The PDK used here is ASAP7 with modified .lib files: the timing, capacitance and power values were changed, while the .lef, .gds and wire RC files are unchanged. All results below are for the modified .lib, and differ from what the original PDK gives.

### config.mk
export PLATFORM = asap7
export DESIGN_NAME = saddc_block_feeder_flat
export DESIGN_NICKNAME = d
export VERILOG_FILES = /design/src/rtl/saddc_block_feeder_if.sv /design/src/rtl/saddc_block_feeder.sv /design/src/flat_wrapper.sv
export SDC_FILE = /design/constraint.sdc
export NUM_CORES = 1
export LEC_CHECK = 0
export BC_NLDM_LIB_FILES = /design/modified/asap7sc7p5t_AO_RVT_FF_nldm_211120.lib /design/modified/asap7sc7p5t_INVBUF_RVT_FF_nldm_220122.lib /design/modified/asap7sc7p5t_OA_RVT_FF_nldm_211120.lib /design/modified/asap7sc7p5t_SIMPLE_RVT_FF_nldm_211120.lib /design/modified/asap7sc7p5t_SEQ_RVT_FF_nldm_220123.lib
export BUFFER_PORTS_ARGS = -buffer_cell BUFx4_ASAP7_75t_R
export CORE_ASPECT_RATIO = 0.6
export CORE_MARGIN = 1
export CORE_UTILIZATION = 50
export CORNER = BC
export DETAILED_ROUTE_END_ITERATION = 6
export GPL_TIMING_DRIVEN = 0
export PLACE_DENSITY = 0.72
export SLEW_MARGIN = 40
export SYNTH_ARGS = -nofsm -noshare
export SYNTH_HDL_FRONTEND = slang
export SYNTH_SLANG_ARGS = --single-unit
### constraint.sdc
# times in ps, capacitances in fF
create_clock -name clk -period 170 [get_ports clk]
set_input_delay 34 -clock clk [delete_from_list [all_inputs] [get_ports clk]]
set_output_delay 34 -clock clk [all_outputs]
set_load 2 [all_outputs]
### src/rtl/saddc_block_feeder_if.sv
// Bundle of the byte-stream input, the block pair going to ControlUnit and the
// decision result port of saddc_block_feeder.
interface saddc_block_feeder_if #(
    parameter int BLOCK_W = 32,
    parameter int BYTE_W  = 8,
    parameter int CNT_W   = 16
);
    logic               io_in_valid;
    logic               io_in_ready;
    logic [BYTE_W-1:0]  io_in_data;
    logic               io_abort;
    logic [BLOCK_W-1:0] io_fBlock;
    logic [BLOCK_W-1:0] io_wBlock;
    logic               io_decision;
    logic               io_out_valid;
    logic               io_out_ready;
    logic               io_out_decision;
    logic [CNT_W-1:0]   io_blk_count;

    modport master (
        output io_in_valid, io_in_data, io_abort, io_decision, io_out_ready,
        input  io_in_ready, io_fBlock, io_wBlock, io_out_valid, io_out_decision, io_blk_count
    );

    modport slave (
        input  io_in_valid, io_in_data, io_abort, io_decision, io_out_ready,
        output io_in_ready, io_fBlock, io_wBlock, io_out_valid, io_out_decision, io_blk_count
    );
endinterface

### src/rtl/saddc_block_feeder.sv
// Assembles a feature/weight block pair from a byte stream, presents it to
// ControlUnit and hands the sampled decision downstream over ready/valid.
module saddc_block_feeder #(
    parameter int BLOCK_W = 32,
    parameter int BYTE_W  = 8,
    parameter int DEC_LAT = 0,
    parameter int CNT_W   = 16
) (
    input  logic               clk,
    input  logic               reset_n,
    saddc_block_feeder_if.slave bus
);
    localparam int NB   = BLOCK_W / BYTE_W;
    localparam int BC_W = (NB > 1) ? $clog2(NB) : 1;
    localparam logic [BC_W-1:0] LAST_BYTE = BC_W'(NB - 1);

    typedef enum logic [1:0] {LOAD_F, LOAD_W, SETTLE, EMIT} state_t;

    state_t             state;
    state_t             next_state;
    logic               ready_en;
    logic [BC_W-1:0]    byte_cnt;
    logic [BLOCK_W-1:0] f_stg;
    logic [BLOCK_W-1:0] w_stg;
    logic [BLOCK_W-1:0] f_block;
    logic [BLOCK_W-1:0] w_block;
    logic [3:0]         settle_cnt;
    logic               out_valid;
    logic               out_decision;
    logic [CNT_W-1:0]   blk_count;
    logic               in_ready;
    logic               accept;
    logic               last_byte;

    // ready_en keeps in_ready low until the first clock after reset release
    assign in_ready  = ready_en && !bus.io_abort && (state == LOAD_F || state == LOAD_W);
    assign accept    = bus.io_in_valid && in_ready;
    assign last_byte = (byte_cnt == LAST_BYTE);

    always_ff @(posedge clk or negedge reset_n) begin
        if (!reset_n) begin
            state <= LOAD_F;
        end else begin
            state <= next_state;
        end
    end

    always_comb begin
        next_state = state;
        if (bus.io_abort) begin
            next_state = LOAD_F;
        end else begin
            case (state)
                LOAD_F:  if (accept && last_byte) next_state = LOAD_W;
                LOAD_W:  if (accept && last_byte) next_state = SETTLE;
                SETTLE:  if (settle_cnt == 4'd0) next_state = EMIT;
                EMIT:    if (bus.io_out_ready) next_state = LOAD_F;
                default: next_state = LOAD_F;
            endcase
        end
    end

    // Abort flushes the pair in progress but leaves committed blocks and the count alone
    always_ff @(posedge clk or negedge reset_n) begin
        if (!reset_n) begin
            ready_en     <= 1'b0;
            byte_cnt     <= '0;
            f_stg        <= '0;
            w_stg        <= '0;
            f_block      <= '0;
            w_block      <= '0;
            settle_cnt   <= '0;
            out_valid    <= 1'b0;
            out_decision <= 1'b0;
            blk_count    <= '0;
        end else begin
            ready_en <= 1'b1;
            if (bus.io_abort) begin
                byte_cnt  <= '0;
                f_stg     <= '0;
                w_stg     <= '0;
                out_valid <= 1'b0;
            end else begin
                case (state)
                    LOAD_F: begin
                        if (accept) begin
                            f_stg    <= BLOCK_W'({f_stg, bus.io_in_data});
                            byte_cnt <= last_byte ? '0 : byte_cnt + BC_W'(1);
                        end
                    end
                    LOAD_W: begin
                        if (accept) begin
                            w_stg    <= BLOCK_W'({w_stg, bus.io_in_data});
                            byte_cnt <= last_byte ? '0 : byte_cnt + BC_W'(1);
                            if (last_byte) begin
                                f_block    <= f_stg;
                                w_block    <= BLOCK_W'({w_stg, bus.io_in_data});
                                settle_cnt <= 4'(DEC_LAT);
                            end
                        end
                    end
                    SETTLE: begin
                        if (settle_cnt == 4'd0) begin
                            out_decision <= bus.io_decision;
                            out_valid    <= 1'b1;
                        end else begin
                            settle_cnt <= settle_cnt - 4'd1;
                        end
                    end
                    EMIT: begin
                        if (bus.io_out_ready) begin
                            out_valid <= 1'b0;
                            blk_count <= blk_count + CNT_W'(1);
                        end
                    end
                    default: ;
                endcase
            end
        end
    end

    assign bus.io_in_ready     = in_ready;
    assign bus.io_fBlock       = f_block;
    assign bus.io_wBlock       = w_block;
    assign bus.io_out_valid    = out_valid;
    assign bus.io_out_decision = out_decision;
    assign bus.io_blk_count    = blk_count;
endmodule

### src/flat_wrapper.sv
// flat-port wrapper written by rule: the top's interface ports become plain ports
module saddc_block_feeder_flat 
#(
    parameter int BLOCK_W = 32,
    parameter int BYTE_W  = 8,
    parameter int DEC_LAT = 0,
    parameter int CNT_W   = 16
)
  (clk, reset_n, bus_io_in_valid, bus_io_in_data, bus_io_abort, bus_io_decision, bus_io_out_ready, bus_io_in_ready, bus_io_fBlock, bus_io_wBlock, bus_io_out_valid, bus_io_out_decision, bus_io_blk_count);
  saddc_block_feeder_if #(.BLOCK_W(BLOCK_W), .BYTE_W(BYTE_W), .CNT_W(CNT_W)) bus_i ();
  input  logic clk;
  input  logic reset_n;
  input wire logic [$bits(bus_i.io_in_valid)-1:0] bus_io_in_valid;
  input wire logic [$bits(bus_i.io_in_data)-1:0] bus_io_in_data;
  input wire logic [$bits(bus_i.io_abort)-1:0] bus_io_abort;
  input wire logic [$bits(bus_i.io_decision)-1:0] bus_io_decision;
  input wire logic [$bits(bus_i.io_out_ready)-1:0] bus_io_out_ready;
  output wire logic [$bits(bus_i.io_in_ready)-1:0] bus_io_in_ready;
  output wire logic [$bits(bus_i.io_fBlock)-1:0] bus_io_fBlock;
  output wire logic [$bits(bus_i.io_wBlock)-1:0] bus_io_wBlock;
  output wire logic [$bits(bus_i.io_out_valid)-1:0] bus_io_out_valid;
  output wire logic [$bits(bus_i.io_out_decision)-1:0] bus_io_out_decision;
  output wire logic [$bits(bus_i.io_blk_count)-1:0] bus_io_blk_count;
  assign bus_i.io_in_valid = bus_io_in_valid;
  assign bus_i.io_in_data = bus_io_in_data;
  assign bus_i.io_abort = bus_io_abort;
  assign bus_i.io_decision = bus_io_decision;
  assign bus_i.io_out_ready = bus_io_out_ready;
  assign bus_io_in_ready = bus_i.io_in_ready;
  assign bus_io_fBlock = bus_i.io_fBlock;
  assign bus_io_wBlock = bus_i.io_wBlock;
  assign bus_io_out_valid = bus_i.io_out_valid;
  assign bus_io_out_decision = bus_i.io_out_decision;
  assign bus_io_blk_count = bus_i.io_blk_count;
  saddc_block_feeder #(.BLOCK_W(BLOCK_W), .BYTE_W(BYTE_W), .DEC_LAT(DEC_LAT), .CNT_W(CNT_W)) u_core (.clk(clk), .reset_n(reset_n), .bus(bus_i));
endmodule
### asap7_excerpts/config.mk
# Excerpt of asap7/config.mk
# The design's config.mk overrides what is set with ?=.
export DONT_USE_CELLS          = *x1p*_ASAP7* *xp*_ASAP7*
export DONT_USE_CELLS          += SDF* ICG*
export PLACE_DENSITY ?= 0.60
export MIN_ROUTING_LAYER       ?= M2
export MIN_CLK_ROUTING_LAYER   ?= M4
export MAX_ROUTING_LAYER       ?= M7
### asap7_excerpts/tech.lef
# Excerpt of asap7/lef/asap7_tech_1x_201209.lef
LAYER M2
  TYPE ROUTING ;
  DIRECTION HORIZONTAL ;
  WIDTH 0.018 ;
  PITCH 0.045 0.036 ;
END M2
LAYER M3
  TYPE ROUTING ;
  DIRECTION VERTICAL ;
  PITCH 0.036 ;
  WIDTH 0.018 ;
END M3
LAYER M4
  TYPE ROUTING ;
  DIRECTION HORIZONTAL ;
  PITCH 0.048 ;
  WIDTH 0.024 ;
END M4
LAYER M5
  TYPE ROUTING ;
  DIRECTION VERTICAL ;
  PITCH 0.048 ;
  WIDTH 0.024 ;
END M5
LAYER M6
  TYPE ROUTING ;
  DIRECTION HORIZONTAL ;
  PITCH 0.064 ;
  WIDTH 0.032 ;
END M6
LAYER M7
  TYPE ROUTING ;
  DIRECTION VERTICAL ;
  PITCH 0.064 ;
  WIDTH 0.032 ;
  TYPE ROUTING ;
  DIRECTION VERTICAL ;
END M7
# Excerpt of asap7/lef/asap7sc7p5t_28_R_1x_220121a.lef
SITE asap7sc7p5t
  CLASS CORE ;
  SIZE 0.054 BY 0.270 ;
END asap7sc7p5t
### asap7_excerpts/setRC.tcl
# Excerpt of asap7/setRC.tcl
# Resistance in kohm and capacitance in fF, per um of wire. Final timing uses extracted values instead.
set_layer_rc -layer M2 -resistance 4.62311E-02 -capacitance 1.84542E-01
set_layer_rc -layer M3 -resistance 3.63251E-02 -capacitance 1.53955E-01
set_layer_rc -layer M4 -resistance 2.03083E-02 -capacitance 1.89434E-01
set_layer_rc -layer M5 -resistance 1.93005E-02 -capacitance 1.71593E-01
set_layer_rc -layer M6 -resistance 1.18619E-02 -capacitance 1.76146E-01
set_layer_rc -layer M7 -resistance 1.25311E-02 -capacitance 1.47030E-01
set_wire_rc -signal -resistance 3.23151E-02 -capacitance 1.73323E-01
set_wire_rc -clock -resistance 5.13971E-02 -capacitance 1.44549E-01
### asap7_excerpts/modified/cells.lib
/* Modified .lib (not the original ASAP7 values) */
/* An excerpt, not the whole library; the values are the modified ones that the flow read. It holds,
   for a selection of cell families, the type with the most total area after synthesis (run 1). It
   also covers part of the worst setup path after synthesis (run 1). Some of that path's arcs have
   their delay table, with only the index points near the path's slews and loads. The other tables
   are samples, cut to their first index points. Units and nominal conditions, the same in each
   file, are given once. Everything else is left out. */
/* /design/modified/asap7sc7p5t_AO_RVT_FF_nldm_211120.lib (modified) */
library (asap7sc7p5t_AO_RVT_FF_nldm_211120) {
  delay_model : table_lookup;
  capacitive_load_unit (1,ff);
  leakage_power_unit : "1pW";
  time_unit : "1ps";
  voltage_unit : "1V";
  nom_voltage : 0.77;
  lu_table_template (delay_template_7x7_x1) {
    variable_1 : input_net_transition;
    variable_2 : total_output_net_capacitance;
  }
  power_lut_template (power_template_7x7_x1) {
    variable_1 : input_transition_time;
    variable_2 : total_output_net_capacitance;
  }
  cell (AOI21x1_ASAP7_75t_R) {
    area : 0.11664;
    leakage_power () {
      value : 92.1036;
    }
    pin (Y) {
      direction : output;
      function : "(!A1 * !B) + (!A2 * !B)";
      max_capacitance : 23.04;
      timing () {
        related_pin : "A1";
        timing_sense : negative_unate;
        timing_type : combinational;
        cell_rise (delay_template_7x7_x1) {
          index_1 ("5, 10, 20");
          index_2 ("0.36, 0.72");
          values ( \
            "4.29706, 5.04315", \
            "4.97401, 5.80343", \
            "5.90019, 6.85523" \
          );
        }
      }
      internal_power () {
        related_pin : "B";
        when : "(!A1 * !A2)";
        rise_power (power_template_7x7_x1) {
          index_1 ("5, 10");
          index_2 ("0.36, 0.72, 1.44");
          values ( \
            "0.360528, 0.365836, 0.371353", \
            "0.354461, 0.357406, 0.3626" \
          );
        }
      }
    }
    pin (A1) {
      direction : input;
      capacitance : 0.979434;
    }
    pin (A2) {
      direction : input;
      capacitance : 0.860918;
    }
    pin (B) {
      direction : input;
      capacitance : 0.98088;
    }
  }
}
/* /design/modified/asap7sc7p5t_INVBUF_RVT_FF_nldm_220122.lib (modified) */
library (asap7sc7p5t_INVBUF_RVT_FF_nldm_211120) {
  lu_table_template (delay_template_7x7_x1) {
    variable_1 : input_net_transition;
    variable_2 : total_output_net_capacitance;
  }
  cell (BUFx2_ASAP7_75t_R) {
    area : 0.0729;
    leakage_power () {
      value : 71.3225;
    }
    pin (Y) {
      direction : output;
      function : "A";
      max_capacitance : 92.16;
    }
    pin (A) {
      direction : input;
      capacitance : 0.467404;
    }
  }
  cell (BUFx6f_ASAP7_75t_R) {
    area : 0.1458;
    pin (Y) {
      direction : output;
      function : "A";
      max_capacitance : 184.32;
      timing () {
        related_pin : "A";
        timing_sense : positive_unate;
        timing_type : combinational;
        cell_fall (delay_template_7x7_x1) {
          index_1 ("5, 10, 20");
          index_2 ("2.88, 5.76");
          values ( \
            "7.58037, 8.64045", \
            "8.68731, 9.73967", \
            "10.6864, 11.7551" \
          );
        }
      }
    }
    pin (A) {
      direction : input;
      capacitance : 1.07986;
    }
  }
  cell (INVx1_ASAP7_75t_R) {
    area : 0.04374;
    leakage_power () {
      value : 34.8993;
    }
    pin (Y) {
      direction : output;
      function : "!A";
      max_capacitance : 46.08;
      timing () {
        related_pin : "A";
        timing_sense : negative_unate;
        timing_type : combinational;
        cell_rise (delay_template_7x7_x1) {
          index_1 ("5, 10");
          index_2 ("0.72, 1.44, 2.88");
          values ( \
            "4.27289, 5.8976, 9.07904", \
            "5.48885, 7.2811, 10.4482" \
          );
        }
      }
    }
    pin (A) {
      direction : input;
      capacitance : 0.752088;
    }
  }
}
/* /design/modified/asap7sc7p5t_OA_RVT_FF_nldm_211120.lib (modified) */
library (asap7sc7p5t_OA_RVT_FF_nldm_211120) {
  lu_table_template (delay_template_7x7_x1) {
    variable_1 : input_net_transition;
    variable_2 : total_output_net_capacitance;
  }
  power_lut_template (power_template_7x7_x1) {
    variable_1 : input_transition_time;
    variable_2 : total_output_net_capacitance;
  }
  cell (OA21x2_ASAP7_75t_R) {
    area : 0.10206;
    leakage_power () {
      value : 114.841;
    }
    pin (Y) {
      direction : output;
      function : "(A1 * B) + (A2 * B)";
      max_capacitance : 92.16;
      timing () {
        related_pin : "A1";
        timing_sense : positive_unate;
        timing_type : combinational;
        cell_rise (delay_template_7x7_x1) {
          index_1 ("5, 10");
          index_2 ("1.44, 2.88");
          values ( \
            "11.3617, 13.2", \
            "12.4233, 14.262" \
          );
        }
      }
      internal_power () {
        related_pin : "B";
        when : "(!A1 * A2)";
        rise_power (power_template_7x7_x1) {
          index_1 ("5, 10, 20");
          index_2 ("1.44, 2.88");
          values ( \
            "0.185724, 0.194319", \
            "0.180677, 0.188702", \
            "0.176609, 0.182351" \
          );
        }
      }
    }
    pin (A1) {
      direction : input;
      capacitance : 0.550338;
    }
    pin (A2) {
      direction : input;
      capacitance : 0.577156;
    }
    pin (B) {
      direction : input;
      capacitance : 0.566326;
    }
  }
}
/* /design/modified/asap7sc7p5t_SIMPLE_RVT_FF_nldm_211120.lib (modified) */
library (asap7sc7p5t_SIMPLE_RVT_FF_nldm_250407) {
  lu_table_template (delay_template_7x7) {
    variable_1 : input_net_transition;
    variable_2 : total_output_net_capacitance;
  }
  cell (AND2x2_ASAP7_75t_R) {
    area : 0.08748;
    cell_leakage_power : 76.7672;
    leakage_power () {
      value : 76.7672;
    }
    pin (Y) {
      direction : output;
      function : "(A * B)";
      max_capacitance : 92.16;
      timing () {
        related_pin : "A";
        timing_sense : positive_unate;
        timing_type : combinational;
        cell_rise (delay_template_7x7) {
          index_1 ("5, 10");
          index_2 ("1.44, 2.88, 5.76");
          values ( \
            "12.6074, 14.7662, 18.4901", \
            "13.4489, 15.6056, 19.3246" \
          );
        }
      }
    }
    pin (A) {
      direction : input;
      capacitance : 0.429801;
    }
    pin (B) {
      direction : input;
      capacitance : 0.438528;
    }
  }
  cell (NAND2x1_ASAP7_75t_R) {
    area : 0.08748;
    cell_leakage_power : 61.3392;
    leakage_power () {
      value : 61.3392;
    }
    pin (Y) {
      direction : output;
      function : "(!A) + (!B)";
      max_capacitance : 46.08;
      timing () {
        related_pin : "A";
        timing_sense : negative_unate;
        timing_type : combinational;
        cell_rise (delay_template_7x7) {
          index_1 ("5, 10");
          index_2 ("0.72, 1.44, 2.88");
          values ( \
            "7.91004, 9.95234, 13.9223", \
            "9.58186, 11.6364, 15.6333" \
          );
        }
      }
    }
    pin (A) {
      direction : input;
      capacitance : 1.03582;
    }
    pin (B) {
      direction : input;
      capacitance : 1.03733;
    }
  }
  cell (NOR2x1_ASAP7_75t_R) {
    area : 0.08748;
    cell_leakage_power : 55.9649;
    leakage_power () {
      value : 55.9649;
    }
    pin (Y) {
      direction : output;
      function : "(!A * !B)";
      max_capacitance : 46.08;
      timing () {
        related_pin : "A";
        timing_sense : negative_unate;
        timing_type : combinational;
        cell_rise (delay_template_7x7) {
          index_1 ("5, 10");
          index_2 ("0.72, 1.44");
          values ( \
            "4.11866, 5.26536", \
            "4.85846, 6.04176" \
          );
        }
      }
    }
    pin (A) {
      direction : input;
      capacitance : 0.882446;
    }
    pin (B) {
      direction : input;
      capacitance : 0.894394;
    }
  }
  cell (OR2x2_ASAP7_75t_R) {
    area : 0.08748;
    pin (Y) {
      direction : output;
      function : "(A) + (B)";
      max_capacitance : 92.16;
      timing () {
        related_pin : "B";
        timing_sense : positive_unate;
        timing_type : combinational;
        cell_fall (delay_template_7x7) {
          index_1 ("5, 10");
          index_2 ("1.44, 2.88, 5.76");
          values ( \
            "14.278, 16.4316, 20.0412", \
            "15.5898, 17.7472, 21.3549" \
          );
        }
      }
    }
    pin (A) {
      direction : input;
      capacitance : 0.447813;
    }
    pin (B) {
      direction : input;
      capacitance : 0.446193;
    }
  }
  cell (OR3x1_ASAP7_75t_R) {
    area : 0.08748;
    cell_leakage_power : 63.3418;
    leakage_power () {
      value : 63.3418;
    }
    pin (Y) {
      direction : output;
      function : "(A) + (B) + (C)";
      max_capacitance : 46.08;
    }
    pin (A) {
      direction : input;
      capacitance : 0.509882;
    }
    pin (B) {
      direction : input;
      capacitance : 0.478286;
    }
    pin (C) {
      direction : input;
      capacitance : 0.504089;
    }
  }
  cell (OR5x1_ASAP7_75t_R) {
    area : 0.11664;
    pin (Y) {
      direction : output;
      function : "(A) + (B) + (C) + (D) + (E)";
      max_capacitance : 46.08;
      timing () {
        related_pin : "D";
        timing_sense : positive_unate;
        timing_type : combinational;
        cell_fall (delay_template_7x7) {
          index_1 ("5, 10");
          index_2 ("1.44, 2.88, 5.76");
          values ( \
            "30.0874, 34.6255, 42.1003", \
            "30.9104, 35.4369, 42.9201" \
          );
        }
      }
    }
    pin (A) {
      direction : input;
      capacitance : 0.442525;
    }
    pin (B) {
      direction : input;
      capacitance : 0.407533;
    }
    pin (C) {
      direction : input;
      capacitance : 0.40597;
    }
    pin (D) {
      direction : input;
      capacitance : 0.406286;
    }
    pin (E) {
      direction : input;
      capacitance : 0.438086;
    }
  }
  cell (TIEHIx1_ASAP7_75t_R) {
    area : 0.04374;
    cell_leakage_power : 0.752416;
    leakage_power () {
      value : 0.752416;
    }
    pin (H) {
      direction : output;
      function : "1";
    }
  }
  cell (XNOR2x1_ASAP7_75t_R) {
    area : 0.17496;
    pin (Y) {
      direction : output;
      function : "(A * B) + (!A * !B)";
      max_capacitance : 46.08;
      timing () {
        related_pin : "B";
        timing_sense : non_unate;
        timing_type : combinational;
        cell_rise (delay_template_7x7) {
          index_1 ("5, 10, 20");
          index_2 ("0.72, 1.44");
          values ( \
            "5.09289, 6.41235", \
            "5.91429, 7.22568", \
            "7.12824, 8.65905" \
          );
        }
      }
    }
    pin (A) {
      direction : input;
      capacitance : 1.76528;
    }
    pin (B) {
      direction : input;
      capacitance : 1.7842;
    }
  }
  cell (XNOR2x2_ASAP7_75t_R) {
    area : 0.16038;
    cell_leakage_power : 140.472;
    leakage_power () {
      value : 140.472;
    }
    pin (Y) {
      direction : output;
      function : "(A * B) + (!A * !B)";
      max_capacitance : 92.16;
    }
    pin (A) {
      direction : input;
      capacitance : 1.13635;
    }
    pin (B) {
      direction : input;
      capacitance : 1.06506;
    }
  }
}
/* /design/modified/asap7sc7p5t_SEQ_RVT_FF_nldm_220123.lib (modified) */
library (asap7sc7p5t_SEQ_RVT_FF_nldm_220123) {
  lu_table_template (delay_template_7x7) {
    variable_1 : input_net_transition;
    variable_2 : total_output_net_capacitance;
  }
  power_lut_template (passive_power_template_7x1) {
    variable_1 : input_transition_time;
  }
  cell (DFFASRHQNx1_ASAP7_75t_R) {
    area : 0.37908;
    leakage_power () {
      value : 154.444;
    }
    pin (QN) {
      direction : output;
      function : "IQN";
      max_capacitance : 46.08;
      timing () {
        related_pin : "CLK";
        timing_sense : non_unate;
        timing_type : rising_edge;
        cell_rise (delay_template_7x7) {
          index_1 ("5, 10");
          index_2 ("0.72, 1.44");
          values ( \
            "25.8607, 28.3331", \
            "26.9213, 29.4007" \
          );
        }
      }
    }
    pin (CLK) {
      direction : input;
      capacitance : 0.392459;
      internal_power () {
        when : "(!D * !RESETN * !SETN * !QN)";
        rise_power (passive_power_template_7x1) {
          index_1 ("5, 10, 20");
          values ( \
            "0.34119, 0.336253, 0.331471" \
          );
        }
      }
    }
    pin (D) {
      direction : input;
      capacitance : 0.486275;
    }
    pin (RESETN) {
      direction : input;
      capacitance : 0.626269;
    }
    pin (SETN) {
      direction : input;
      capacitance : 0.908279;
    }
    ff (IQN,IQNN) {
      clear : "!SETN";
      clocked_on : "CLK";
      next_state : "!D";
      preset : "!RESETN";
    }
  }
}
Results with the modified .lib:
# Word level (Yosys, flattened, before mapping)

Cells that the tools add are included.

Register bits after elaboration: 147
Input port bits: 14
Logic and storage cells: 74

Add/sub/neg operators: 3
Equality and inequality tests: 11
Multiplexer cells: 24
Bitwise logic cells: 1
Reduce and logical (&&, ||, !) cells: 24

Operators by type and width:

| operator                                                                | count |
|---|---|
| 32-bit two-way mux                                                      | 3 |
| 24-bit two-way mux                                                      | 3 |
| 2-bit two-way mux                                                       | 9 |
| 16-bit by 1-bit adder with 16-bit output, second input constant         | 1 |
| 4-bit two-way mux                                                       | 3 |
| 2-bit nonzero test                                                      | 5 |
| 3-bit inequality test, second input constant                            | 3 |
| 3-bit AND reduction                                                     | 3 |
| 2-bit case mux with 4 select lines                                      | 1 |
| 4-bit case mux with 2 select lines                                      | 1 |
| 4-bit AND reduction                                                     | 2 |
| 2-bit == test, second input constant                                    | 3 |
| 2-bit AND reduction                                                     | 3 |
| 5-bit AND reduction                                                     | 1 |
| 1-bit logical AND                                                       | 4 |
| 4-bit zero test                                                         | 1 |
| 2-bit by 1-bit inequality test with 1-bit output, second input constant | 2 |
| 4-bit by 1-bit subtractor with 4-bit output, second input constant      | 1 |
| 1-bit two-way mux                                                       | 3 |
| 3-bit by 2-bit inequality test with 1-bit output, second input constant | 1 |
| 3-bit nonzero test                                                      | 1 |
| 2-bit by 1-bit adder with 2-bit output, second input constant           | 1 |
| 2-bit by 1-bit == test with 1-bit output, second input constant         | 1 |
| 2-bit zero test                                                         | 1 |
| 6 further kinds                                                         | 6 |

# Depth between registers and ports, before layout

Gate-level depths: netlist (run 1).

Depth in word-level cells: 8
Gate-level depth with buffers: 8
Depth with buffers taken out: 4

# Worst setup path before layout (run 1)

Ideal clock, no wire load.

Path type: input port to flip-flop
Start point: in bus_io_abort
End point: reg u_core.blk_count[14], in the netlist u_core.bus.io_blk_count[14]
Arrival time: 137.2 ps
Required time: 159.6 ps
Path slack: 22.4 ps
Cell stages on the path: 6
Path buffers: 2
Path through: BUFx6f > OR2x2 > OR5x1 > BUFx6f > OR5x1 > XNOR2x1

Longest elaborated chain between the ends: 2

RTL lines:

| item                          | line                      | text |
|---|---|---|
| start: declaration            | flat_wrapper.sv:15        | `input wire logic [$bits(bus_i.io_abort)-1:0] bus_io_abort;` |
| 1-bit NOT (no line)           | n/a                       |  |
| 3-bit AND reduction (no line) | n/a                       |  |
| end signal: assignment        | saddc_block_feeder.sv:113 | `blk_count <= blk_count + CNT_W'(1);` |
| end: declaration              | saddc_block_feeder.sv:30  | `logic [CNT_W-1:0] blk_count;` |

No other way between the ends.
A chain may end at the register's enable or synchronous reset.

# Final worst setup path (run 1)

Start point: reg u_core.state[1]
End point: reg u_core.w_block[23], in the netlist u_core.bus.io_wBlock[23]

Longest elaborated chain between the ends: 5
Elaborated cells on any way between the ends: 6
Classes of those cells: 1 x eq/ne; 5 x reduce/logical

RTL lines:

| item                                                                        | line                                               | text |
|---|---|---|
| start: declaration                                                          | saddc_block_feeder.sv:19                           | `state_t state;` |
| start signal: assignment                                                    | saddc_block_feeder.sv:44                           | `state <= next_state;` |
| 2-bit by 1-bit == test with 1-bit output or 2-bit zero test (tied branches) | saddc_block_feeder.sv:36, saddc_block_feeder.sv:84 |  |
| 1-bit logical OR                                                            | saddc_block_feeder.sv:36                           | `assign in_ready = ready_en && !bus.io_abort && (state == LOAD_F \|\| state == LOAD_W);` |
| 1-bit logical AND                                                           | saddc_block_feeder.sv:36                           |  |
| 1-bit logical AND                                                           | saddc_block_feeder.sv:37                           | `assign accept = bus.io_in_valid && in_ready;` |
| 4-bit AND reduction (no line) *                                             | n/a                                                |  |
| end signal: assignment                                                      | saddc_block_feeder.sv:97                           | `w_block <= BLOCK_W'({w_stg, bus.io_in_data});` |
| end: declaration                                                            | saddc_block_feeder.sv:26                           | `logic [BLOCK_W-1:0] w_block;` |

Every way passes the cells marked *; elsewhere a longest branch is shown, timed or not.

# Cells and area after synthesis (run 1), for the excerpt's cell types

Cells by type:

| cell                         | count | area (um^2) |
|---|---|---|
| DFFASRHQNx1                  | 147   | 55.725 |
| OA21x2                       | 99    | 10.104 |
| AOI21x1                      | 75    | 8.748 |
| INVx1                        | 88    | 3.849 |
| OR3x1                        | 40    | 3.499 |
| BUFx2                        | 43    | 3.135 |
| XNOR2x2                      | 13    | 2.085 |
| OR2x2                        | 8     | 0.700 |
| OR5x1                        | 6     | 0.700 |
| NOR2x1                       | 5     | 0.437 |
| AND2x2                       | 4     | 0.350 |
| XNOR2x1                      | 2     | 0.350 |
| BUFx6f                       | 2     | 0.292 |
| NAND2x1                      | 2     | 0.175 |
| TIEHIx1                      | 1     | 0.044 |
| types not in the excerpt (8) | 68    | 7.625 |
| all cells                    | 603   | 97.817 |

# Cell delays on the worst setup path before layout (run 1)

Ideal clock, no wire load.

Path type: input port to flip-flop
Input arrival: 34.0 ps

Arcs:

| cell    | timing arc | edge in and out | input slew (ps) | fanout | load capacitance (fF) | cell delay (ps) | arrival at the output (ps) |
|---|---|---|---|---|---|---|---|
| BUFx6f  | A->Y       | fall->fall      | 0.0             | 7      | 3.94                  | 6.9             | 40.9 |
| OR2x2   | B->Y       | fall->fall      | 4.3             | 5      | 2.38                  | 15.5            | 56.4 |
| OR5x1   | D->Y       | fall->fall      | 9.2             | 3      | 2.02                  | 32.6            | 89.0 |
| BUFx6f  | A->Y       | fall->fall      | 16.1            | 10     | 5.67                  | 10.9            | 99.9 |
| OR5x1   | D->Y       | fall->fall      | 5.5             | 1      | 1.78                  | 31.3            | 131.2 |
| XNOR2x1 | B->Y       | fall->rise      | 15.0            | 1      | 0.49                  | 6.1             | 137.2 |

Arrival time: 137.2 ps
Required time: 159.6 ps
Path slack: 22.4 ps

Results with the modified .lib:
==> results.ini, run 1 <==
[clock_tree]
post_cts.repair.setup_buffers = 0
hold_buffers = 0
cts_resized = 0
cts_root_buffer = BUFx4
path_clk_slew_ps = 7
clk_latency_ps = 37
cts_buffers = 17
cts.sinks = 147
htreeDepth = 4
clockBufferDepth = 2
cts_tree = done

[drt]
wl_per_cell_um = 2.16
ant_nets = 0
drc = 0
vias = 6716
vias_per_cell = 7.03
wl_m3_um = 891
drt-m2-wl_um = 832
wirelength_mm = 2.07
dr.pass1.iters = 4
drt_iter0_drc = 182
route.m4.wl_um = 288

[critical_path]
cp-start-kind = flip-flop
path_max_fanout = 10
reg2regPathDepth = 7
end_kind = flip-flop
arrival_ps = 185
worstPathRequired_ps = 195
critPathKind = reg -> reg
rrSetupSlack_ps = 10
crit_slowest_cell = DFFASRHQNx1
cp_common_cell = BUFx2
critical-path-max-stage-delay_ps = 37
crit_path_cell_trace = INVx1, OR4x1, BUFx2, BUFx2, BUFx2, OA21x2, AOI21x1

[finish]
antenna_cells = 0
fin_nets = 879
layout-drive-gt1-share_pct = 34.1
area_delta_synth_final_pct = 24.8

[synthesis]
synth_area_leaders = DFFASRHQNx1, OA21x2, AOI21x1
synthFlopType = DFFASRHQNx1
synth_common_cells = DFFASRHQNx1, OA21x2, INVx1, AOI21x1, OAI21x1
synth_most_common_cell = DFFASRHQNx1
synthCells = 603
syn-cell-area_um2 = 97.8
synth_cell_types = 23
ys_warn_count = 1
avgSynthCellArea_um2 = 0.162
ys_ff_latch = 147
synthArstFlopShare_pct = 100
synth_top_area_share_pct = 57.0
yosys.area.top_type = DFFASRHQNx1
seq_area_frac_synth_pct = 57.0

[global_routing]
grt_pass1_wl_mm = 3.27
grt.total_usage_pct = 10.1
grt_pass1_vias = 6074
grt_max_degree = 148
grt_overflow = 0

[die]
die_x_um = 20.1
io_pins = 97
start_util_pct = 51.7
core_um2 = 189
dieHeight_um = 12.8
die-area_um2 = 257
row_count = 39

[power]
switching_share_pct = 21.4
p_comb_share_pct = 7.4
seqPwrFrac_pct = 38.9
power.static_leakage_uw = 0.0649
clkPwrFrac_pct = 53.7
ir_drop_mv = 8.46
intPower_uw = 2060
switchingPower_uw = 559
power.density_nw_per_um2 = 21400
power_uw = 2610

[min_path]
hold_path.class = in -> async

[placed_design]
place_congestion = 0.551
port-buffer-count = 95
post-dp-hpwl_mm = 1.52

[sta]
setup_violations = 0
hold_viol = 0
period_share_pct = 94.2
finClkSkew_ps = 2.59
min_period_ps = 160
worst_pin_slew_ps = 96.0
slew_violations = 0
max_clock_freq_mhz = 6240
rsz0062_at_grt = false
fin_setup_tns_ps = 0
relSlewSlack_pct = 70.0

[flow_run]
max_cap_viol_count = 0

[run_status]
status = finished, final reports clean

==> power by group through the flow <==
stage	logic, uW	clock network, uW	registers, uW
after floorplan	113	0	1020
after global placement	186	0	1030
after detailed placement	188	0	1030
after CTS	189	1410	1020
after global routing	205	1460	1020
final	194	1400	1020
==> sequential cells by signal, summed over array words and instances (netlist names) <==
signal / flops
u_core.bus.io_wBlock: 32
u_core.ready_en: 1
u_core.bus.io_out_valid: 1
u_core.f_stg: 32
u_core.state: 2
u_core.bus.io_blk_count: 16
u_core.settle_cnt: 4
u_core.bus.io_fBlock: 32
u_core.w_stg: 24
u_core.bus.io_out_decision: 1
u_core.byte_cnt: 2
==> cell families (layout without fill, tap and decap cells) <==
group / Yosys count / after routing / share of synthesized area [%]
AOI/OAI and AO/OA: 224 / 224 / 25.2
and+or+nand+nor: 82 / 82 / 7.72
xor gates and xnor gates: 16 / 16 / 2.65
DFF: 147 / 147 / 57.0
other: 1 / 148 / 0.0447
buffers and inverters: 133 / 261 / 7.44
==> cell type report <==
| type | count | area, um^2 |
|---|---|---|
| buffer | 45 | 3.43 |
| clock buffer | 27 | 5.21 |
| clock inverter | 5 | 0.306 |
| fill | 973 | 67.3 |
| inverter | 88 | 3.85 |
| multi-input combinational | 322 | 34.8 |
| sequential | 147 | 55.7 |
| tap | 78 | 2.27 |
| tie | 148 | 6.47 |
| timing repair buffer | 96 | 10.0 |
==> stage by stage <==
step           setup WS (ps)  instances  area (um^2)  utilization [%]  hold slack [ps]
2_1_floorplan           22.4        750          104                -             22.2
5_1_grt                 6.26        956          122             64.5             7.73
4_1_cts                 13.1        955          122             64.3             9.09
3_3_place_gp            14.0        923          116             61.4             24.3
6_report                9.82        956          122             64.5             2.07
3_5_place_dp            12.3        923          116             61.4             23.7
==> critical path, delay by kind of cell, from the launching register on <==
| kind | cells | cell delay (ps) |
|---|---|---|
| buffers and inverters | 4 | 63 |
| flip-flops | 1 | 37 |
| AND/OR/NAND/NOR | 1 | 24 |
| AO/OA/AOI/OAI | 2 | 21 |
==> layer usage <==
| metal | track usage [%] | up-vias | part of all wire, % |
|---|---|---|---|
| M5 | 2.79 | 0 | 2.6 |
| M1 | - | 2375 | - |
| M4 | 3.80 | 65 | 14 |
| M7 | 0 | - | 0 |
| M2 | 26.8 | 3758 | 40 |
| M3 | 17.0 | 518 | 43 |
| M6 | 0 | 0 | 0 |
==> path summary, 6_finish.rpt <==
| path | from | to |
|---|---|---|
| worst max-delay path | u_core.state[1]$_DFFE_PN0P_ | u_core.bus.io_wBlock[23]$_DFFE_PN0P_ |
| worst min-delay path | reset_n | u_core.bus.io_blk_count[3]$_DFFE_PN0P_ |
| worst max register to register | u_core.state[1]$_DFFE_PN0P_ | u_core.bus.io_wBlock[23]$_DFFE_PN0P_ |
| worst min register to register | u_core.f_stg[27]$_DFFE_PN0P_ | u_core.bus.io_fBlock[27]$_DFFE_PN0P_ |
| max in group asynchronous | reset_n | u_core.f_stg[27]$_DFFE_PN0P_ |
| min in group clk | bus_io_decision | u_core.bus.io_out_decision$_DFFE_PN0P_ |
==> cells in the final DEF (no fill, tap or decap), drive strengths merged <==
cell type,instances
AND2,4
AND3,3
AND4,3
AO21,3
AOI21,75
AOI22,1
BUF,168
DFFASRHQN,147
INV,93
NAND2,2
NOR2,5
OA21,99
OA211,1
OAI21,45
OR2,8
OR3,40
OR4,11
OR5,6
TIEHI,148
XNOR2,15
XOR2,1
Power figures use the tool's default switching activity.
==> run 2: changes to the inputs <==
--- a/config.mk
+++ b/config.mk
@@ -14,6 +14,7 @@
 export DETAILED_ROUTE_END_ITERATION = 6
 export GPL_TIMING_DRIVEN = 0
 export PLACE_DENSITY = 0.72
+export SETUP_SLACK_MARGIN = 20.0
 export SLEW_MARGIN = 40
 export SYNTH_ARGS = -nofsm -noshare
 export SYNTH_HDL_FRONTEND = slang
Results with the modified .lib:
==> results.ini, run 2 (synthesized netlist as in run 1, its figures left out) <==
[critical_path]
cp_common_cell = BUFx6f  ; was BUFx2
critPathKind = reg -> reg  ; unchanged
crit_path_cell_trace = OR2x6, OR5x1, BUFx6f, BUFx6f, OR3x1, XNOR2x2  ; was INVx1, OR4x1, BUFx2, BUFx2, BUFx2, OA21x2, AOI21x1
end_kind = flip-flop  ; unchanged
rr_endpoint = u_core.bus.io_blk_count[10]$_DFFE_PN0P_  ; was u_core.bus.io_wBlock[23]$_DFFE_PN0P_
critical-path-max-stage-delay_ps = 35  ; was 37 ps
cp_num_buf_inv = 2  ; was 4
crit_slowest_cell = OR5x1  ; was DFFASRHQNx1
cp-start-kind = flip-flop  ; unchanged
arrival_ps = 175  ; was 185 ps
rrSetupSlack_ps = 21  ; was 10 ps
cpLargestDelayFamily = simple AND/OR/NAND/NOR gates  ; was buffers and inverters
reg2regPathDepth = 6  ; was 7
worstPathRequired_ps = 196  ; was 195 ps
path_max_fanout = 8  ; was 10
worstReg2RegStart = u_core.state[1]$_DFFE_PN0P_  ; unchanged

[drt]
vias_per_cell = 7.06  ; was 7.03
wl_per_cell_um = 2.17  ; was 2.16 um
dr.pass1.iters = 4  ; unchanged
vias = 6777  ; was 6716
ant_nets = 0  ; unchanged
drt_iter0_drc = 197  ; was 182
drc = 0  ; unchanged
wirelength_mm = 2.08  ; was 2.07 mm

[clock_tree]
path_clk_slew_ps = 7  ; about the same
cts_root_buffer = BUFx4  ; unchanged
clk_latency_ps = 37  ; about the same
htreeDepth = 4  ; unchanged
hold_buffers = 0  ; unchanged
cts_buffers = 17  ; unchanged
cts_tree = done  ; unchanged
cts.sinks = 147  ; unchanged
clockBufferDepth = 2  ; unchanged

[min_path]
hold_path.class = in -> async  ; unchanged

[power]
p_comb_share_pct = 7.4  ; about the same
power_uw = 2610  ; about the same
switching_share_pct = 21.4  ; about the same
seqPwrFrac_pct = 38.9  ; about the same
switchingPower_uw = 559  ; about the same
intPower_uw = 2060  ; about the same
power.density_nw_per_um2 = 21300  ; was 21400 nW/um^2
clkPwrFrac_pct = 53.7  ; about the same
power.static_leakage_uw = 0.0658  ; was 0.0649 uW
ir_drop_mv = 8.45  ; was 8.46 mV

[global_routing]
grt.total_usage_pct = 10.1  ; about the same
grt_pass1_wl_mm = 3.28  ; was 3.27 mm
grt_pass1_vias = 6100  ; was 6074
grt_max_degree = 148  ; unchanged
grt_overflow = 0  ; unchanged

[die]
die-area_um2 = 257  ; unchanged
core_um2 = 189  ; unchanged
die_x_um = 20.1  ; unchanged
row_count = 39  ; unchanged
io_pins = 97  ; unchanged
dieHeight_um = 12.8  ; unchanged
start_util_pct = 51.7  ; unchanged

[sta]
setup_ws_ps = 20.5  ; was 9.82 ps
relSlewSlack_pct = 68.4  ; was 70.0%
rsz0062_at_grt = true  ; was false
min_period_ps = 149  ; was 160 ps
setup_violations = 0  ; unchanged
fin_setup_tns_ps = 0  ; unchanged
max_clock_freq_mhz = 6690  ; was 6240 MHz
slew_violations = 0  ; unchanged
hold_viol = 0  ; unchanged
period_share_pct = 87.9  ; was 94.2%
worst_pin_slew_ps = 101  ; was 96.0 ps
finClkSkew_ps = 2.45  ; was 2.59 ps

[placed_design]
place_worst_setup_slack_ps = 12.3  ; unchanged
port-buffer-count = 95  ; unchanged
post-dp-hpwl_mm = 1.52  ; unchanged
place_congestion = 0.551  ; unchanged

[finish]
layout_commonest_cell = TIEHIx1  ; unchanged
antenna_cells = 0  ; unchanged
final_cell_mix = TIEHIx1, DFFASRHQNx1, OA21x2  ; unchanged
fin_nets = 883  ; was 879
layout-drive-gt1-share_pct = 34.5  ; was 34.1%
area_delta_synth_final_pct = 25.3  ; was 24.8%
fin_util_pct = 64.7  ; was 64.5%

[flow_run]
max_cap_viol_count = 0  ; unchanged

[run_status]
status = finished, final reports clean  ; unchanged

## run 2: what timing repair did
item | 4_1_cts | 5_1_grt
gates resized for setup | 1 | 2
setup buffers | 2 | 2
pin swaps | 0 | 4
setup endpoints to repair | 26 | 13
## run 2: worst max-delay path by stage
stage,startpoint,end,depth (start not counted)
2_1_floorplan,bus_io_abort,u_core.bus.io_blk_count[14]$_DFFE_PN0P_,6
3_3_place_gp,bus_io_abort,u_core.bus.io_blk_count[14]$_DFFE_PN0P_,6
3_5_place_dp,bus_io_abort,u_core.bus.io_blk_count[14]$_DFFE_PN0P_,6
4_1_cts,u_core.byte_cnt[0]$_DFFE_PN0P_,u_core.bus.io_wBlock[23]$_DFFE_PN0P_,7
5_1_grt,u_core.state[1]$_DFFE_PN0P_,u_core.bus.io_blk_count[15]$_DFFE_PN0P_,5
6_report,u_core.state[1]$_DFFE_PN0P_,u_core.bus.io_blk_count[10]$_DFFE_PN0P_,6
## run 2: per-stage QoR
step	cell area, um^2	hold slack (ps)	instances
after detailed placement	116	23.7	923
after global routing	123	7.73	960
after global placement	116	24.3	923
final	123	1.60	960
after floorplan	104	22.2	750
after CTS	122	9.09	957
## run 2: cell type report
cell class	instances	area [um^2]
Timing Repair Buffer	100	10.4
Buffer	45	3.44
Clock inverter	5	0.306
Sequential cell	147	55.7
Tap cell	78	2.27
Clock buffer	27	5.21
Inverter	88	3.86
Fill cell	969	66.8
Multi-Input combinational cell	322	34.9
Tie cell	148	6.47
## run 2: power groups by stage
stage / Combinational, uW / Clock [uW] / Sequential, uW
finish: 194 / 1400 / 1020
global route: 205 / 1460 / 1020
CTS: 189 / 1410 / 1020
detailed placement: 188 / 0 / 1030
global placement: 186 / 0 / 1030
floorplan: 113 / 0 / 1020
## run 2: worst register-to-register path, stage by stage (launching register included)
cell and delay, ps:
DFFASRHQNx1 32, OR2x6 20, OR5x1 35, BUFx6f 12
BUFx6f 8, OR3x1 19, XNOR2x2 14
## run 2: metal layers
metal | vias to the layer above | routed length, um | track usage (%)
M2 | 3817 | 835 | 26.8
M3 | 513 | 899 | 17.0
M5 | 0 | 54 | 2.80
M7 | - | 0 | 0
M6 | 0 | 0 | 0
M1 | 2383 | - | -
M4 | 64 | 292 | 3.80
==> run 3: changes to the inputs <==
--- a/config.mk
+++ b/config.mk
@@ -7,7 +7,7 @@
 export LEC_CHECK = 0
 export BC_NLDM_LIB_FILES = /design/modified/asap7sc7p5t_AO_RVT_FF_nldm_211120.lib /design/modified/asap7sc7p5t_INVBUF_RVT_FF_nldm_220122.lib /design/modified/asap7sc7p5t_OA_RVT_FF_nldm_211120.lib /design/modified/asap7sc7p5t_SIMPLE_RVT_FF_nldm_211120.lib /design/modified/asap7sc7p5t_SEQ_RVT_FF_nldm_220123.lib
 export BUFFER_PORTS_ARGS = -buffer_cell BUFx4_ASAP7_75t_R
-export CORE_ASPECT_RATIO = 0.6
+export CORE_ASPECT_RATIO = 0.7
 export CORE_MARGIN = 1
 export CORE_UTILIZATION = 50
 export CORNER = BC
Results with the modified .lib:
==> results.ini, run 3 (synthesized netlist as in run 1, its figures left out) <==
[run_status]
status = finished, final reports clean  ; unchanged

[min_path]
hold_path.class = in -> async  ; unchanged

[drt]
wirelength_mm = 2.00  ; was 2.08 mm
vias = 6735  ; was 6777
wl_per_cell_um = 2.06  ; was 2.17 um
vias_per_cell = 6.94  ; was 7.06
drc = 0  ; unchanged
ant_nets = 0  ; unchanged
dr.pass1.iters = 4  ; unchanged
drt_iter0_drc = 170  ; was 197

[die]
start_util_pct = 50.5  ; was 51.7%
die-area_um2 = 256  ; was 257 um^2
row_count = 43  ; was 39
dieHeight_um = 13.7  ; was 12.8 um
core_um2 = 194  ; was 189 um^2
die_x_um = 18.7  ; was 20.1 um
io_pins = 97  ; unchanged

[clock_tree]
htreeDepth = 4  ; unchanged
clockBufferDepth = 2  ; unchanged
path_clk_slew_ps = 7  ; about the same
cts_tree = done  ; unchanged
cts_root_buffer = BUFx4  ; unchanged
cts_buffers = 17  ; unchanged
hold_buffers = 0  ; unchanged
cts.sinks = 147  ; unchanged
clk_latency_ps = 37  ; about the same

[global_routing]
gr-usage-m4_pct = 3.55  ; was 3.80%
grtUsagem2_pct = 25.2  ; was 26.8%
busiest_layer = M2  ; unchanged
grt.total_usage_pct = 9.81  ; was 10.1%
grt_overflow = 0  ; unchanged
grt_pass1_wl_mm = 3.22  ; was 3.28 mm
use_m3_pct = 17.7  ; was 17.0%
grt_pass1_vias = 6184  ; was 6100
grt_max_degree = 148  ; unchanged

[power]
power_uw = 2740  ; was 2610 uW
ir_drop_mv = 14.8  ; was 8.45 mV
power.density_nw_per_um2 = 22200  ; was 21300 nW/um^2
power.static_leakage_uw = 0.0665  ; was 0.0658 uW

[critical_path]
cp-start-kind = flip-flop  ; unchanged
critPathKind = reg -> reg  ; unchanged
crit_end = u_core.bus.io_wBlock[22]$_DFFE_PN0P_  ; was u_core.bus.io_blk_count[10]$_DFFE_PN0P_
cp_num_buf_inv = 5  ; was 2
critical-path-max-stage-delay_ps = 31  ; was 35 ps
worstPathRequired_ps = 195  ; was 196 ps
end_kind = flip-flop  ; unchanged
cp-startpoint = u_core.state[1]$_DFFE_PN0P_  ; unchanged
crit_slowest_cell = DFFASRHQNx1  ; was OR5x1
rrSetupSlack_ps = 23  ; was 21 ps
worstReg2RegStart = u_core.state[1]$_DFFE_PN0P_  ; unchanged
arrival_ps = 171  ; was 175 ps
reg2regPathDepth = 8  ; was 6
path_max_fanout = 10  ; was 8
cpLargestDelayFamily = buffers and inverters  ; was simple AND/OR/NAND/NOR gates
crit_path_cell_trace = BUFx3, INVx2, OR4x1, BUFx2, BUFx2, BUFx3, OA21x2, AOI21x1  ; was OR2x6, OR5x1, BUFx6f, BUFx6f, OR3x1, XNOR2x2
rr_endpoint = u_core.bus.io_wBlock[22]$_DFFE_PN0P_  ; was u_core.bus.io_blk_count[10]$_DFFE_PN0P_
path_depth = 8  ; was 6

[finish]
ff_latch_area_um2 = 55.7  ; unchanged
layout-drive-gt1-share_pct = 34.6  ; was 34.5%
fillers = 977  ; was 969
final_cell_mix = TIEHIx1, DFFASRHQNx1, OA21x2  ; unchanged
layout_commonest_cell = TIEHIx1  ; unchanged
area_delta_synth_final_pct = 26.4  ; was 25.3%
fin_nets = 885  ; was 883
antenna_cells = 0  ; unchanged
multi_input_area_um2 = 34.8  ; was 34.9 um^2

[sta]
period_share_pct = 86.3  ; was 87.9%
setup_ws_ps = 23.4  ; was 20.5 ps
setup_violations = 0  ; unchanged
rsz0062_at_grt = false  ; was true
fin_setup_tns_ps = 0  ; unchanged
slew_violations = 0  ; unchanged
min_period_ps = 147  ; was 149 ps
max_clock_freq_mhz = 6820  ; was 6690 MHz
hold_viol = 0  ; unchanged
finClkSkew_ps = 3.04  ; was 2.45 ps
relSlewSlack_pct = 70.7  ; was 68.4%
worst_pin_slew_ps = 93.7  ; was 101 ps

[placed_design]
port-buffer-count = 95  ; unchanged
place_congestion = 0.572  ; was 0.551
place_worst_setup_slack_ps = 14.2  ; was 12.3 ps
post-dp-hpwl_mm = 1.45  ; was 1.52 mm

[flow_run]
max_cap_viol_count = 0  ; unchanged

## run 3: changes by cell type in the layout (fill, tap and decap cells not counted), sizes merged
cell / previous run / this run
BUF: 172 / 173
INV: 93 / 94
## run 3: worst min path at each step
stage	from	to	slack, ps
after floorplan	reset_n	u_core.bus.io_blk_count[0]$_DFFE_PN0P_	22
after global placement	u_core.settle_cnt[3]$_DFFE_PN0P_	u_core.settle_cnt[3]$_DFFE_PN0P_	23
after detailed placement	u_core.settle_cnt[3]$_DFFE_PN0P_	u_core.settle_cnt[3]$_DFFE_PN0P_	24
after CTS	bus_io_decision	u_core.bus.io_out_decision$_DFFE_PN0P_	9
after global routing	reset_n	u_core.bus.io_wBlock[16]$_DFFE_PN0P_	5
final	reset_n	u_core.bus.io_wBlock[16]$_DFFE_PN0P_	7
## run 3: timing repair
item                                    in CTS  in global routing
endpoints found under the setup margin      26                 18
setup buffers                                2                  3
resized for setup                            1                  2
pin swaps                                    0                  2
## run 3: final cells by class
type | count | area share [%]
Sequential cell | 147 | 45.1
Tap cell | 86 | 2.03
Multi-Input combinational cell | 322 | 28.1
Inverter | 88 | 3.12
Clock inverter | 6 | 0.307
Buffer | 45 | 2.79
Timing Repair Buffer | 102 | 8.71
Tie cell | 148 | 5.24
Clock buffer | 26 | 4.61
## run 3: per-layer routing
layer,up-vias,routed length [um]
M4,64,223
M5,0,44
M2,3808,800
M7,-,0
M3,477,932
M1,2386,-
M6,0,0
## run 3: worst reg2reg max path, stage delays in order (launching register included)
cell and delay (ps):
DFFASRHQNx1 31, BUFx3 11, INVx2 9, OR4x1 21
BUFx2 12, BUFx2 14, BUFx3 18, OA21x2 15
AOI21x1 5
## run 3: per-stage QoR
stage,cell area (um^2),utilization (%),hold slack [ps],std cells
floorplan,104,-,22.2,750
global placement,116,60.1,23.4,931
detailed placement,116,60.1,24.1,931
CTS,123,63.3,9.04,965
global route,124,63.8,4.98,970
finish,124,63.8,6.85,970
## run 3: power breakdown
| part | leakage [uW] | internal (uW) | switching, uW | total [uW] |
|---|---|---|---|---|
| Clock | 0.00476 | 1090 | 442 | 1530 |
| Combinational | 0.0481 | 88.0 | 108 | 196 |
| Sequential | 0.0137 | 991 | 26.2 | 1020 |
